<file path="src/rtl/transpose_buffer.sv">
// rtl/transpose_buffer.sv - 8x8 block transpose buffer, double-banked
// Rows arrive row-major into one bank while the other full bank drains column-major.
module transpose_buffer #(
  parameter int W = 12
) (
  input  logic         clk,
  input  logic         rst,
  input  logic         in_valid,
  output logic         in_ready,
  input  logic [W-1:0] in_data,
  output logic         out_valid,
  input  logic         out_ready,
  output logic [W-1:0] out_data,
  output logic         out_first,
  output logic         out_last
);

  logic [W-1:0] r_bank0 [64];
  logic [W-1:0] r_bank1 [64];
  logic [1:0]   r_full;
  logic         r_wr_bank;
  logic         r_rd_bank;
  logic [5:0]   r_wr_cnt;
  logic [5:0]   r_rd_cnt;
  logic         r_out_valid;
  logic         r_out_first;
  logic         r_out_last;
  logic [W-1:0] r_out_data;

  logic         w_wr_en;
  logic         w_wr_done;
  logic         w_load;
  logic         w_rd_done;
  logic [5:0]   w_rd_addr;
  logic [W-1:0] w_rd_data;
  logic [1:0]   w_full_set;
  logic [1:0]   w_full_clr;

  assign in_ready  = !r_full[r_wr_bank];
  assign w_wr_en   = in_valid && in_ready;
  assign w_wr_done = w_wr_en && (r_wr_cnt == 6'd63);
  assign w_load    = r_full[r_rd_bank] && (!r_out_valid || out_ready);
  assign w_rd_done = w_load && (r_rd_cnt == 6'd63);

  // Storage is row-major {row,col}; the read counter walks rows fastest, so its fields swap.
  assign w_rd_addr = {r_rd_cnt[2:0], r_rd_cnt[5:3]};
  assign w_rd_data = r_rd_bank ? r_bank1[w_rd_addr] : r_bank0[w_rd_addr];

  assign w_full_set = w_wr_done ? (r_wr_bank ? 2'b10 : 2'b01) : 2'b00;
  assign w_full_clr = w_rd_done ? (r_rd_bank ? 2'b10 : 2'b01) : 2'b00;

  always_ff @(posedge clk) begin
    if (w_wr_en) begin
      if (r_wr_bank) r_bank1[r_wr_cnt] <= in_data;
      else           r_bank0[r_wr_cnt] <= in_data;
    end
  end

  always_ff @(posedge clk) begin
    if (rst) begin
      r_full    <= 2'b00;
      r_wr_bank <= 1'b0;
      r_rd_bank <= 1'b0;
      r_wr_cnt  <= 6'd0;
      r_rd_cnt  <= 6'd0;
    end else begin
      r_full <= (r_full | w_full_set) & ~w_full_clr;
      if (w_wr_en) begin
        r_wr_cnt <= r_wr_cnt + 6'd1;
        if (w_wr_done) r_wr_bank <= !r_wr_bank;
      end
      if (w_load) begin
        r_rd_cnt <= r_rd_cnt + 6'd1;
        if (w_rd_done) r_rd_bank <= !r_rd_bank;
      end
    end
  end

  always_ff @(posedge clk) begin
    if (rst) begin
      r_out_valid <= 1'b0;
      r_out_first <= 1'b0;
      r_out_last  <= 1'b0;
      r_out_data  <= '0;
    end else if (w_load) begin
      r_out_data  <= w_rd_data;
      r_out_valid <= 1'b1;
      r_out_first <= (r_rd_cnt == 6'd0);
      r_out_last  <= (r_rd_cnt == 6'd63);
    end else if (r_out_valid && out_ready) begin
      r_out_valid <= 1'b0;
      r_out_first <= 1'b0;
      r_out_last  <= 1'b0;
    end
  end

  assign out_valid = r_out_valid;
  assign out_first = r_out_first;
  assign out_last  = r_out_last;
  assign out_data  = r_out_data;

endmodule

</file>
<file path="config.mk">
export PLATFORM = asap7
export DESIGN_NAME = transpose_buffer
export DESIGN_NICKNAME = d
export VERILOG_FILES = /design/src/rtl/transpose_buffer.sv
export SDC_FILE = /design/constraint.sdc
export NUM_CORES = 1
export LEC_CHECK = 0
export ABC_AREA = 1
export ABC_CLOCK_PERIOD_IN_PS = 270
export BUFFER_PORTS_ARGS = -buffer_cell BUFx2_ASAP7_75t_R
export CORE_MARGIN = 2.5
export CORE_UTILIZATION = 45
export CORNER = BC
export CTS_CLUSTER_DIAMETER = 5
export DETAILED_ROUTE_END_ITERATION = 10
export PLACE_DENSITY = 0.72
export REMOVE_ABC_BUFFERS = 1
export SLEW_MARGIN = 20
export SYNTH_ARGS = -nofsm -noshare
export SYNTH_HDL_FRONTEND = slang
export SYNTH_SLANG_ARGS = --single-unit
export TNS_END_PERCENT = 50
</file>
<file path="constraint.sdc">
# times in ps, capacitances in fF
create_clock -name clk -period 270 [get_ports clk]
set_clock_uncertainty 20 [all_clocks]
set_input_delay 54 -clock clk [delete_from_list [all_inputs] [get_ports clk]]
set_output_delay 54 -clock clk [all_outputs]
set_load 10 [all_outputs]
</file>
==> results.py, run 1 <==
metrics = {
    "route": {
        "drt_iter0_drc": 1314,
        "detail_route.wirelength.m2_um": 10800,
        "drc_errors": 0,
        "vias": 81500,
        "detail-route-antenna-nets": 0,
        "routed-wl-m3_um": 14700,
        "firstDrtPassIters": 4,
        "routed_via_density": 8.11,
        "routedWlPerCell_um": 3.02,
        "postRouteWirelength_um": 30400,
        "m4_wirelength_um": 4090,
    },
    "status": {
        "outcome": "finished with violations",
        "failing_checks": "setup timing",
    },
    "layout": {
        "n_antenna_cell": 0,
        "final_layout_size_suffix_gt1_frac": 0.255,
        "nNetsFinal": 9334,
        "layout-area-overhead-vs-synth_pct": 16.0,
    },
    "setup_path": {
        "setup.worst_path.start_class": "flip-flop",
        "critPathMaxFanout": 23,
        "timing.setup.critical_path_class": "reg -> reg",
        "worst-endpoint-required_ps": 326,
        "end_kind": "flip-flop",
        "cp.arrival_ps": 367,
    },
    "timing": {
        "finalHoldViolations": 0,
        "finalWorstSetupSlack_ps": -40.9,
        "post-route-min-period_ps": 311,
        "timing.max_slew.rel_slack": 0.447,
        "tightest_slew_ps": 177,
        "unrepaired_setup_endpoints_after_global_routing": "true",
        "fin_hold_ws_ps": 14.6,
        "timing.final.crit_share": 1.15,
        "slew_violations": 0,
        "timing.final.setup_violations": 13,
        "clock.fmax_mhz": 3220,
    },
    "synthesis": {
        "syn-cell-area_um2": 1140,
        "syn-instance-count": 9052,
        "synth-seq-area-share": 0.401,
        "synth-warning-count": 1,
        "synth.lib_cells_used.distinct": 30,
        "yosys_register_bits": 1573,
        "post_synth.cell_area_avg_um2": 0.126,
    },
    "clocking": {
        "htreeDepth": 4,
        "ctsLongestPathBuffers": 3,
        "cts_num_sinks": 1573,
        "clkLatencyLatePin_ps": 99,
        "worst_setup_hold_path_clk_slew_ps": 11,
        "cts_root_buffer": "BUFx16f_ASAP7_75t_R",
        "cts_inserted_buffers": 195,
        "cts_tree": "built",
    },
    "floorplanning": {
        "io-pin-count": 32,
        "floorplan.die_area_um2": 3070,
        "initial_utilization": 0.455,
        "floorplan.die.width_um": 55.4,
        "core_um2": 2510,
        "chipHeight_um": 55.4,
        "row_count": 185,
    },
    "worst_hold_path": {
        "timing.hold.worst.class": "in -> reg",
    },
    "power_and_ir_drop": {
        "vdd_ir_drop_max_mv": 13.3,
        "power_leakage_nw": 1020,
        "cellPowerDensity_nw_per_um2": 20000,
    },
    "global_routing": {
        "residual_overflow_from_global_routing": 0,
        "global_route_wire_length_before_repair_um": 43800,
        "grt_max_degree": 54,
        "first_global_vias": 70900,
        "globalRouteTotalUtil": 0.115,
    },
    "place": {
        "dp_worst_setup_slack_ps": -31.3,
        "hpwl_um": 20500,
        "place_congestion": 0.613,
        "placement.io_buffers": 31,
    },
    "job": {
        "max_cap_violations": 0,
    },
}
## metrics by stage
| stage | util | std cells | TNS, ps | area (um2) | total power, mW |
|---|---|---|---|---|---|
| detailed placement | 0.470 | 9542 | -285 | 1180 | 10.0 |
| floorplan | - | 8275 | -213219 | 1080 | 9.73 |
| global route | 0.527 | 10000 | -473 | 1330 | 26.9 |
| global placement | 0.470 | 9542 | -289 | 1180 | 10.0 |
| finish | 0.527 | 10000 | -396 | 1330 | 26.5 |
| CTS | 0.524 | 9996 | -305 | 1320 | 26.5 |
## cells in the mapped netlist (all sizes together)
master | number | area [um2]
AOI211 | 186 | 32.5
AND4 | 2 | 0.204
OR3 | 2 | 0.175
OR2 | 3 | 0.262
AOI221 | 2 | 0.408
NOR2 | 1401 | 123
BUF | 777 | 62.6
OAI21 | 751 | 87.6
OAI22 | 5 | 0.729
OA21 | 1072 | 109
DFFHQN | 1573 | 459
NAND2 | 1232 | 108
NOR3 | 6 | 0.962
OR4 | 2 | 0.204
AO21 | 948 | 82.9
AND3 | 25 | 2.19
AOI21 | 316 | 36.9
AND2 | 80 | 7.00
INV | 668 | 29.3
OA211 | 1 | 0.117
## worst paths after layout
path / start / slack, ps / cells after the start / endpoint
hold reg to reg: r_full[1] / 24 / 1 / r_full[1]
setup / recovery: flip-flop / -41 / 12 / out_data[1]
setup reg to reg: flip-flop / -41 / 12 / out_data[1]
hold / removal: in_data[0] / 15 / 4 / r_bank1[8][0]
## sequential cells by signal (all words and copies together) (netlist names), named ones only
register and cells:
r_bank1 768, out_valid 1, out_data 12, r_bank0 768, r_rd_cnt 6, r_wr_cnt 6, out_first 1, r_wr_bank 1
r_full 2, r_rd_bank 1, out_last 1
## power by group
part	leakage [nW]	switching, mW	total (mW)	internal (mW)
Sequential	220	0.0661	9.04	8.97
Combinational	682	0.473	0.745	0.271
Clock	116	5.04	16.7	11.7
Total	1020	5.58	26.5	20.9
## per-layer routing
| layer | up-vias | share of wire | track usage |
|---|---|---|---|
| M1 | 29900 | - | - |
| M2 | 45600 | 0.36 | 0.270 |
| M3 | 5467 | 0.49 | 0.233 |
| M4 | 517 | 0.13 | 0.0339 |
| M5 | 6 | 0.023 | 0.0199 |
| M6 | 0 | 0.00053 | 0 |
| M7 | - | 0 | 0 |
## final cells by class
| type | instances | area (um2) |
|---|---|---|
| Clock buffer | 263 | 101 |
| Clock inverter | 108 | 23.1 |
| Fill cell | 11400 | 1190 |
| Inverter | 668 | 29.9 |
| Multi-Input combinational cell | 6034 | 593 |
| Sequential cell | 1573 | 459 |
| Tap cell | 557 | 16.2 |
| Timing Repair Buffer | 844 | 104 |
| Timing Repair inverter | 2 | 0.219 |
## cell usage in the layout (no fill, tap or decap), types with 186 or more instances in the layout
master                   n
NOR2x1_ASAP7_75t_R    1389
BUFx24_ASAP7_75t_R     217
BUFx6f_ASAP7_75t_R     340
OA21x2_ASAP7_75t_R    1072
AOI211x1_ASAP7_75t_R   186
INVx1_ASAP7_75t_R      642
OAI21x1_ASAP7_75t_R    751
DFFHQNx1_ASAP7_75t_R  1562
AOI21x1_ASAP7_75t_R    316
AO21x1_ASAP7_75t_R     948
NAND2x1_ASAP7_75t_R   1230
BUFx3_ASAP7_75t_R      349
## critical path: stages (launching register included)
cell and delay [ps]:
DFFHQNx3_ASAP7_75t_R 58, BUFx12f_ASAP7_75t_R 23, INVx6_ASAP7_75t_R 13, BUFx12f_ASAP7_75t_R 21, BUFx3_ASAP7_75t_R 22, AOI21x1_ASAP7_75t_R 8
NOR2x1_ASAP7_75t_R 10, NOR2x1_ASAP7_75t_R 9, NOR2x1_ASAP7_75t_R 13, OAI21x1_ASAP7_75t_R 13, AOI21x1_ASAP7_75t_R 24, NOR2x1_ASAP7_75t_R 17
AOI21x1_ASAP7_75t_R 11
## cell families (layout without fill, tap and decap cells)
logic type / count (synthesis) / in the layout / synth area share
DFF: 1573 / 1573 / 0.401
buffers and inverters: 1445 / 1885 / 0.0804
and+or+nand+nor: 2753 / 2753 / 0.211
AOI/OAI and AO/OA: 3281 / 3281 / 0.307
## what timing repair did
| action | 4_1_cts | 5_1_grt |
|---|---|---|
| gates cloned | 5 | 6 |
| setup endpoints to repair | 25 | 14 |
| setup buffers | 24 | 47 |
| gates resized for setup | 121 | 46 |
| pin swaps | 40 | 54 |
| hold endpoints to repair | 726 | 0 |
| hold buffers | 55 | 0 |
No activity file was read; power rests on OpenSTA's default activity.
==> run 2, diff against run 1 <==
--- a/config.mk
+++ b/config.mk
@@ -13,6 +13,7 @@
 export CORNER = BC
 export CTS_CLUSTER_DIAMETER = 5
 export DETAILED_ROUTE_END_ITERATION = 10
+export MAX_ROUTING_LAYER = M5
 export PLACE_DENSITY = 0.72
 export REMOVE_ABC_BUFFERS = 1
 export SLEW_MARGIN = 20
==> run 2 against run 1 <==
Net effect:
- the run still ends with setup timing unresolved
- clock power up 5%
- largest cell class unchanged
- via count decreased by 1.1%
- first-iteration DRC count rose by 14%
- final cell count down 0.36%
- sequential share of layout area barely moved
- utilization decreased by 0.077 points
- maximum frequency decreased by 0.88%
- clock-buffer cell count grew 22
- global-route usage rose by 3.4 points
- flip-flop and latch count is the same
- worst hold slack improved by 1.4 ps
==> results.py, run 2 (synthesized netlist as in run 1, its figures left out) <==
metrics = {
    "route": {
        "topRoutingLayerUsed": "M5",
        "detail_route.wirelength.m2_um": 10900,
        "postRouteWirelength_um": 30100,
        "firstDrtPassIters": 4,
        "drc_errors": 0,
        "vias": 80600,
        "routed-wl-m3_um": 14600,
        "routed_via_density": 8.05,
        "drt_iter0_drc": 1497,
        "m4_wirelength_um": 3780,
        "routedWlPerCell_um": 3.01,
        "detail-route-antenna-nets": 0,
    },
    "worst_hold_path": {
        "hold_end": "r_bank0[56][7]",
        "timing.hold.worst.class": "in -> reg",
        "timing.hold.worst_path_depth": 5,
        "min-delay-start": "in_data[7]",
    },
    "layout": {
        "final_cell_area_um2": 1320,
        "n_antenna_cell": 0,
        "mostFrequentLayoutCells": "DFFHQNx1_ASAP7_75t_R (1563), NOR2x1_ASAP7_75t_R (1385), NAND2x1_ASAP7_75t_R (1228)",
        "multi_input_combinational_cell_area_um2": 593,
        "nNetsFinal": 9294,
        "most_common_cell_after_layout_fill_and_taps_aside": "DFFHQNx1_ASAP7_75t_R",
        "final_layout_size_suffix_gt1_frac": 0.253,
        "fill_cells": 11300,
        "layout.area.seq_um2": 459,
        "final-instance-count-excl-fill": 10000,
        "layout-area-overhead-vs-synth_pct": 15.9,
    },
    "status": {
        "outcome": "finished with violations",
        "failing_checks": "setup timing",
    },
    "setup_path": {
        "path_delay_family": "buffers and inverters",
        "worstPathCellList": "BUFx6f > BUFx10 > BUFx12f > NOR2x1 > OAI21x1 > OAI21x1 > NOR2x1 > NOR2x1 > OAI21x1 > AOI21x1 > NOR2x1 > AOI21x1",
        "timing.setup.critical_path_class": "reg -> reg",
        "reg2regPathDepth": 12,
        "r2r_slack_ps": -44,
        "worst_path_largest_cell_delay_ps": 53,
        "slowest_stage": "DFFHQNx3_ASAP7_75t_R",
        "setup.worst_path.start_class": "flip-flop",
        "cp.arrival_ps": 371,
        "worst-endpoint-required_ps": 328,
        "end_kind": "flip-flop",
        "worstReg2RegEnd": "out_data[6]",
        "critPathMostFrequentCell": "NOR2x1_ASAP7_75t_R",
        "combined_buffer_and_inverter_count_along_the_critical_path": 3,
        "critPathMaxFanout": 24,
    },
    "place": {
        "placedInstanceArea_um2": 1180,
        "dp_worst_setup_slack_ps": -30.4,
        "placement.io_buffers": 31,
        "hpwl_um": 20300,
        "place_congestion": 0.693,
        "placed_cells_incl_taps": 9525,
    },
    "global_routing": {
        "globalRouteTotalUtil": 0.148,
        "grt_max_degree": 82,
        "first_global_vias": 70500,
        "residual_overflow_from_global_routing": 0,
        "global_route_wire_length_before_repair_um": 43600,
    },
    "timing": {
        "unrepaired_setup_endpoints_after_global_routing": "true",
        "clock.fmax_mhz": 3190,
        "timing.max_slew.rel_slack": 0.218,
        "timing.final.crit_share": 1.16,
        "tightest_slew_ps": 250,
        "post-route-min-period_ps": 314,
        "finalWorstSetupSlack_ps": -43.7,
        "timing.final.setup_violations": 15,
        "slew_violations": 0,
        "finalHoldViolations": 0,
    },
    "clocking": {
        "cts_num_sinks": 1573,
        "ctsLongestPathBuffers": 3,
        "cts_root_buffer": "BUFx16f_ASAP7_75t_R",
        "worst_setup_hold_path_clk_slew_ps": 10,
        "htreeDepth": 4,
        "cts_inserted_buffers": 204,
        "clkLatencyLatePin_ps": 100,
        "cts_tree": "built",
    },
    "job": {
        "max_cap_violations": 0,
    },
    "power_and_ir_drop": {
        "power_leakage_nw": 1010,
        "cellPowerDensity_nw_per_um2": 20700,
        "vdd_ir_drop_max_mv": 11.6,
        "power.total_mw": 27.4,
    },
    "floorplanning": {
        "initial_utilization": 0.455,
        "floorplan.die.width_um": 55.4,
        "chipHeight_um": 55.4,
        "io-pin-count": 32,
        "row_count": 185,
        "floorplan.die_area_um2": 3070,
        "core_um2": 2510,
    },
}
[run 2: metal layers]
layer / vias up / global-route usage
M1: 29900 / -
M2: 45100 / 0.266
M3: 5102 / 0.232
M4: 527 / 0.0337
M5: 0 / 0.0223
M6: 0 / -
M7: - / -
[run 2: timing repair]
item                                    4_1_cts  5_1_grt
resized for setup                           144       14
pin swaps                                    51       20
endpoints found under the setup margin       22       16
gates cloned                                  6        1
setup buffers                                37        4
endpoints found under the hold margin       652        0
hold buffers                                 57        0
[run 2: how the worst max path moves through the flow]
stage | slack [ps] | end | startpoint | cells after the start
2_1_floorplan | -7747 | out_data[10] | flip-flop | 9
3_3_place_gp | -30 | out_data[6] | flip-flop | 12
3_5_place_dp | -30 | out_data[6] | flip-flop | 12
4_1_cts | -28 | in_ready | r_wr_bank | 5
5_1_grt | -47 | out_data[6] | flip-flop | 11
6_report | -44 | out_data[6] | flip-flop | 12
[run 2: worst min-delay path: cells and delay by family]
family	cells	cell delay (ps)
AOI/OAI and AO/OA	1	13
and+or+nand+nor	1	16
buffers and inverters	3	52
[run 2: stage by stage]
stage               TNS [ps]   util  hold WS, ps
finish                  -448  0.527         16.0
global placement        -288  0.469         19.9
global route            -511  0.527         13.2
detailed placement      -279  0.469         20.4
CTS                     -325  0.526         2.04
floorplan            -213219      -         18.4
[run 2: final cells by class]
cell class | count | share of cell area
multi-input combinational | 6034 | 0.448
sequential | 1573 | 0.347
clock buffer | 285 | 0.0834
timing repair buffer | 795 | 0.0727
inverter | 668 | 0.0227
clock inverter | 99 | 0.0141
tap | 557 | 0.0123
timing repair inverter | 2 | 0.000198
[run 2: power by group]
group	switching (mW)	leakage [nW]	total (mW)	internal (mW)
clock	4.94	124	17.6	12.7
combinational	0.464	668	0.731	0.267
sequential	0.0669	220	9.05	8.98
==> run 3, diff against run 2 <==
--- a/config.mk
+++ b/config.mk
@@ -6,16 +6,16 @@
 export NUM_CORES = 1
 export LEC_CHECK = 0
 export ABC_AREA = 1
-export ABC_CLOCK_PERIOD_IN_PS = 270
+export ABC_CLOCK_PERIOD_IN_PS = 403
 export BUFFER_PORTS_ARGS = -buffer_cell BUFx2_ASAP7_75t_R
 export CORE_MARGIN = 2.5
 export CORE_UTILIZATION = 45
 export CORNER = BC
 export CTS_CLUSTER_DIAMETER = 5
 export DETAILED_ROUTE_END_ITERATION = 10
+export GPL_ROUTABILITY_DRIVEN = 0
 export MAX_ROUTING_LAYER = M5
 export PLACE_DENSITY = 0.72
-export REMOVE_ABC_BUFFERS = 1
 export SLEW_MARGIN = 20
 export SYNTH_ARGS = -nofsm -noshare
 export SYNTH_HDL_FRONTEND = slang
==> constraint.sdc (replaced) <==
# times in ps, capacitances in fF
create_clock -name clk -period 403 [get_ports clk]
set_clock_uncertainty 20 [all_clocks]
set_input_delay 80.6 -clock clk [delete_from_list [all_inputs] [get_ports clk]]
set_output_delay 80.6 -clock clk [all_outputs]
set_load 10 [all_outputs]
==> run 3 against run 2 <==
Net effect:
- worst hold slack better by 2.0 ps
- first-iteration DRC count is 4.5% lower
- clock-buffer cell count is 62 lower
- non-clock buffer count is 394 lower
- utilization fell by 3.3 points
- critical endpoint is now out_data[8]
- largest power group unchanged
- die area is the same
- the run now ends clean
- sequential share of layout area rose by 2.3 points
- clock power fell by 46%
- sequential power is 33% lower
==> results.py, run 3 (synthesized netlist as in run 1, its figures left out) <==
metrics = {
    "layout": {
        "fill_cells": 11500,
        "mostFrequentLayoutCells": "DFFHQNx1_ASAP7_75t_R (1568), NOR2x1_ASAP7_75t_R (1397), NAND2x1_ASAP7_75t_R (1231)",
        "postLayoutCoreUtil": 0.493,
        "final_layout_size_suffix_gt1_frac": 0.211,
        "layout.area.seq_um2": 459,
        "multi_input_combinational_cell_area_um2": 592,
        "layout-area-overhead-vs-synth_pct": 8.54,
        "nNetsFinal": 8860,
        "most_common_cell_after_layout_fill_and_taps_aside": "DFFHQNx1_ASAP7_75t_R",
        "n_antenna_cell": 0,
        "final-instance-count-excl-fill": 9537,
    },
    "global_routing": {
        "globalRouteTotalUtil": 0.140,
        "global_route_wire_length_before_repair_um": 41500,
        "residual_overflow_from_global_routing": 0,
        "first_global_vias": 68600,
        "grt_max_degree": 84,
    },
    "clocking": {
        "cts_num_sinks": 1573,
        "ctsLongestPathBuffers": 3,
        "htreeDepth": 4,
        "cts_resized": 0,
        "cts_inserted_buffers": 166,
        "worst_setup_hold_path_clk_slew_ps": 11,
        "clkLatencyLatePin_ps": 97,
        "cts_root_buffer": "BUFx16f_ASAP7_75t_R",
        "cts_tree": "built",
    },
    "power_and_ir_drop": {
        "internal-power_mw": 12.7,
        "power.share.combinational": 0.028,
        "netSwitchingFraction": 0.206,
        "cellPowerDensity_nw_per_um2": 12900,
        "power_leakage_nw": 886,
        "power_frac_seq": 0.377,
        "power.net_switching_mw": 3.32,
        "pwr-share-clk": 0.595,
        "power.total_mw": 16.1,
        "vdd_ir_drop_max_mv": 6.62,
    },
    "floorplanning": {
        "initial_utilization": 0.455,
        "floorplan.die.width_um": 55.4,
        "core_um2": 2510,
        "floorplan.die_area_um2": 3070,
        "row_count": 185,
        "io-pin-count": 32,
        "chipHeight_um": 55.4,
    },
    "setup_path": {
        "cp.arrival_ps": 422,
        "timing.setup.critical_path_class": "reg -> reg",
        "worst-endpoint-required_ps": 462,
        "setup.worst_path.start_class": "flip-flop",
        "worstReg2RegEnd": "out_data[8]",
        "reg2regPathDepth": 11,
        "r2r_slack_ps": 39,
        "end_kind": "flip-flop",
        "critPathMaxFanout": 54,
    },
    "place": {
        "placement.io_buffers": 31,
        "placed_cells_incl_taps": 9218,
        "hpwl_um": 17800,
    },
    "worst_hold_path": {
        "timing.hold.worst.class": "in -> reg",
        "timing.hold.worst_path_depth": 2,
        "min-delay-start": "in_data[6]",
        "hold_end": "r_bank0[11][6]",
    },
    "route": {
        "drt_iter0_drc": 1430,
        "vias": 77800,
        "firstDrtPassIters": 4,
        "drc_errors": 0,
        "postRouteWirelength_um": 28200,
        "routed_via_density": 8.15,
        "routedWlPerCell_um": 2.96,
        "detail-route-antenna-nets": 0,
    },
    "timing": {
        "timing.max_slew.rel_slack": 0.267,
        "finalHoldViolations": 0,
        "slew_violations": 0,
        "clock.fmax_mhz": 2750,
        "timing.final.crit_share": 0.902,
        "fin_setup_tns_ps": 0,
        "timing.final.setup_violations": 0,
        "tightest_slew_ps": 235,
        "post-route-min-period_ps": 364,
        "unrepaired_setup_endpoints_after_global_routing": "false",
    },
    "status": {
        "outcome": "finished, final reports clean",
    },
    "synthesis": {
        "synth_fp_nets": 9068,
    },
    "job": {
        "max_cap_violations": 0,
    },
}
[run 3: metrics by stage]
stage / hold slack [ps] / area, um2 / setup WS, ps
finish: 18.0 / 1240 / 39.4
detailed placement: 20.3 / 1140 / 67.9
global route: 11.8 / 1240 / 36.3
CTS: 1.24 / 1240 / 61.2
floorplan: 18.4 / 1140 / 138
global placement: 19.9 / 1140 / 65.7
[run 3: layer usage]
metal,part of all wire,up-vias,track usage,routed length (um)
M1,-,28900,-,-
M2,0.38,43700,0.257,10600
M3,0.49,4628,0.221,13800
M4,0.11,451,0.0228,3200
M5,0.022,0,0.0179,619
M6,0,0,-,0
M7,0,-,-,0
[run 3: cell type report]
cell class | instances | area share
tap | 557 | 0.0131
multi-input combinational | 6034 | 0.477
sequential | 1573 | 0.370
clock buffer | 223 | 0.0691
clock inverter | 81 | 0.0128
inverter | 668 | 0.0240
timing repair buffer | 401 | 0.0337
[run 3: worst max path at each step]
stage	from	to
after floorplan	in_valid	r_bank1[11][2]
after global placement	in_valid	r_bank0[18][5]
after detailed placement	flip-flop	out_data[10]
after CTS	r_wr_bank	in_ready
after global routing	flip-flop	out_data[8]
final	flip-flop	out_data[8]
[run 3: timing repair]
action                                 4_1_cts  5_1_grt
setup buffers                                0        0
endpoints found under the hold margin       54        0
hold buffers                                13        0
[run 3: power by group through the flow]
stage	clock network, mW	logic (mW)	registers, mW
2_1_floorplan	0	0.353	6.24
3_3_place_gp	0	0.434	6.24
3_5_place_dp	0	0.438	6.24
4_1_cts	9.59	0.443	6.06
5_1_grt	9.80	0.462	6.05
6_report	9.56	0.446	6.06
[run 3: worst max-delay path, stage by stage (launching register included)]
cell,delay (ps)
DFFHQNx3_ASAP7_75t_R,81
BUFx6f_ASAP7_75t_R,42
BUFx6f_ASAP7_75t_R,43
NOR2x1_ASAP7_75t_R,16
AOI211x1_ASAP7_75t_R,13
OAI21x1_ASAP7_75t_R,17
NOR2x1_ASAP7_75t_R,15
NOR2x1_ASAP7_75t_R,11
OAI21x1_ASAP7_75t_R,9
AOI21x1_ASAP7_75t_R,14
NOR2x1_ASAP7_75t_R,12
AOI21x1_ASAP7_75t_R,10
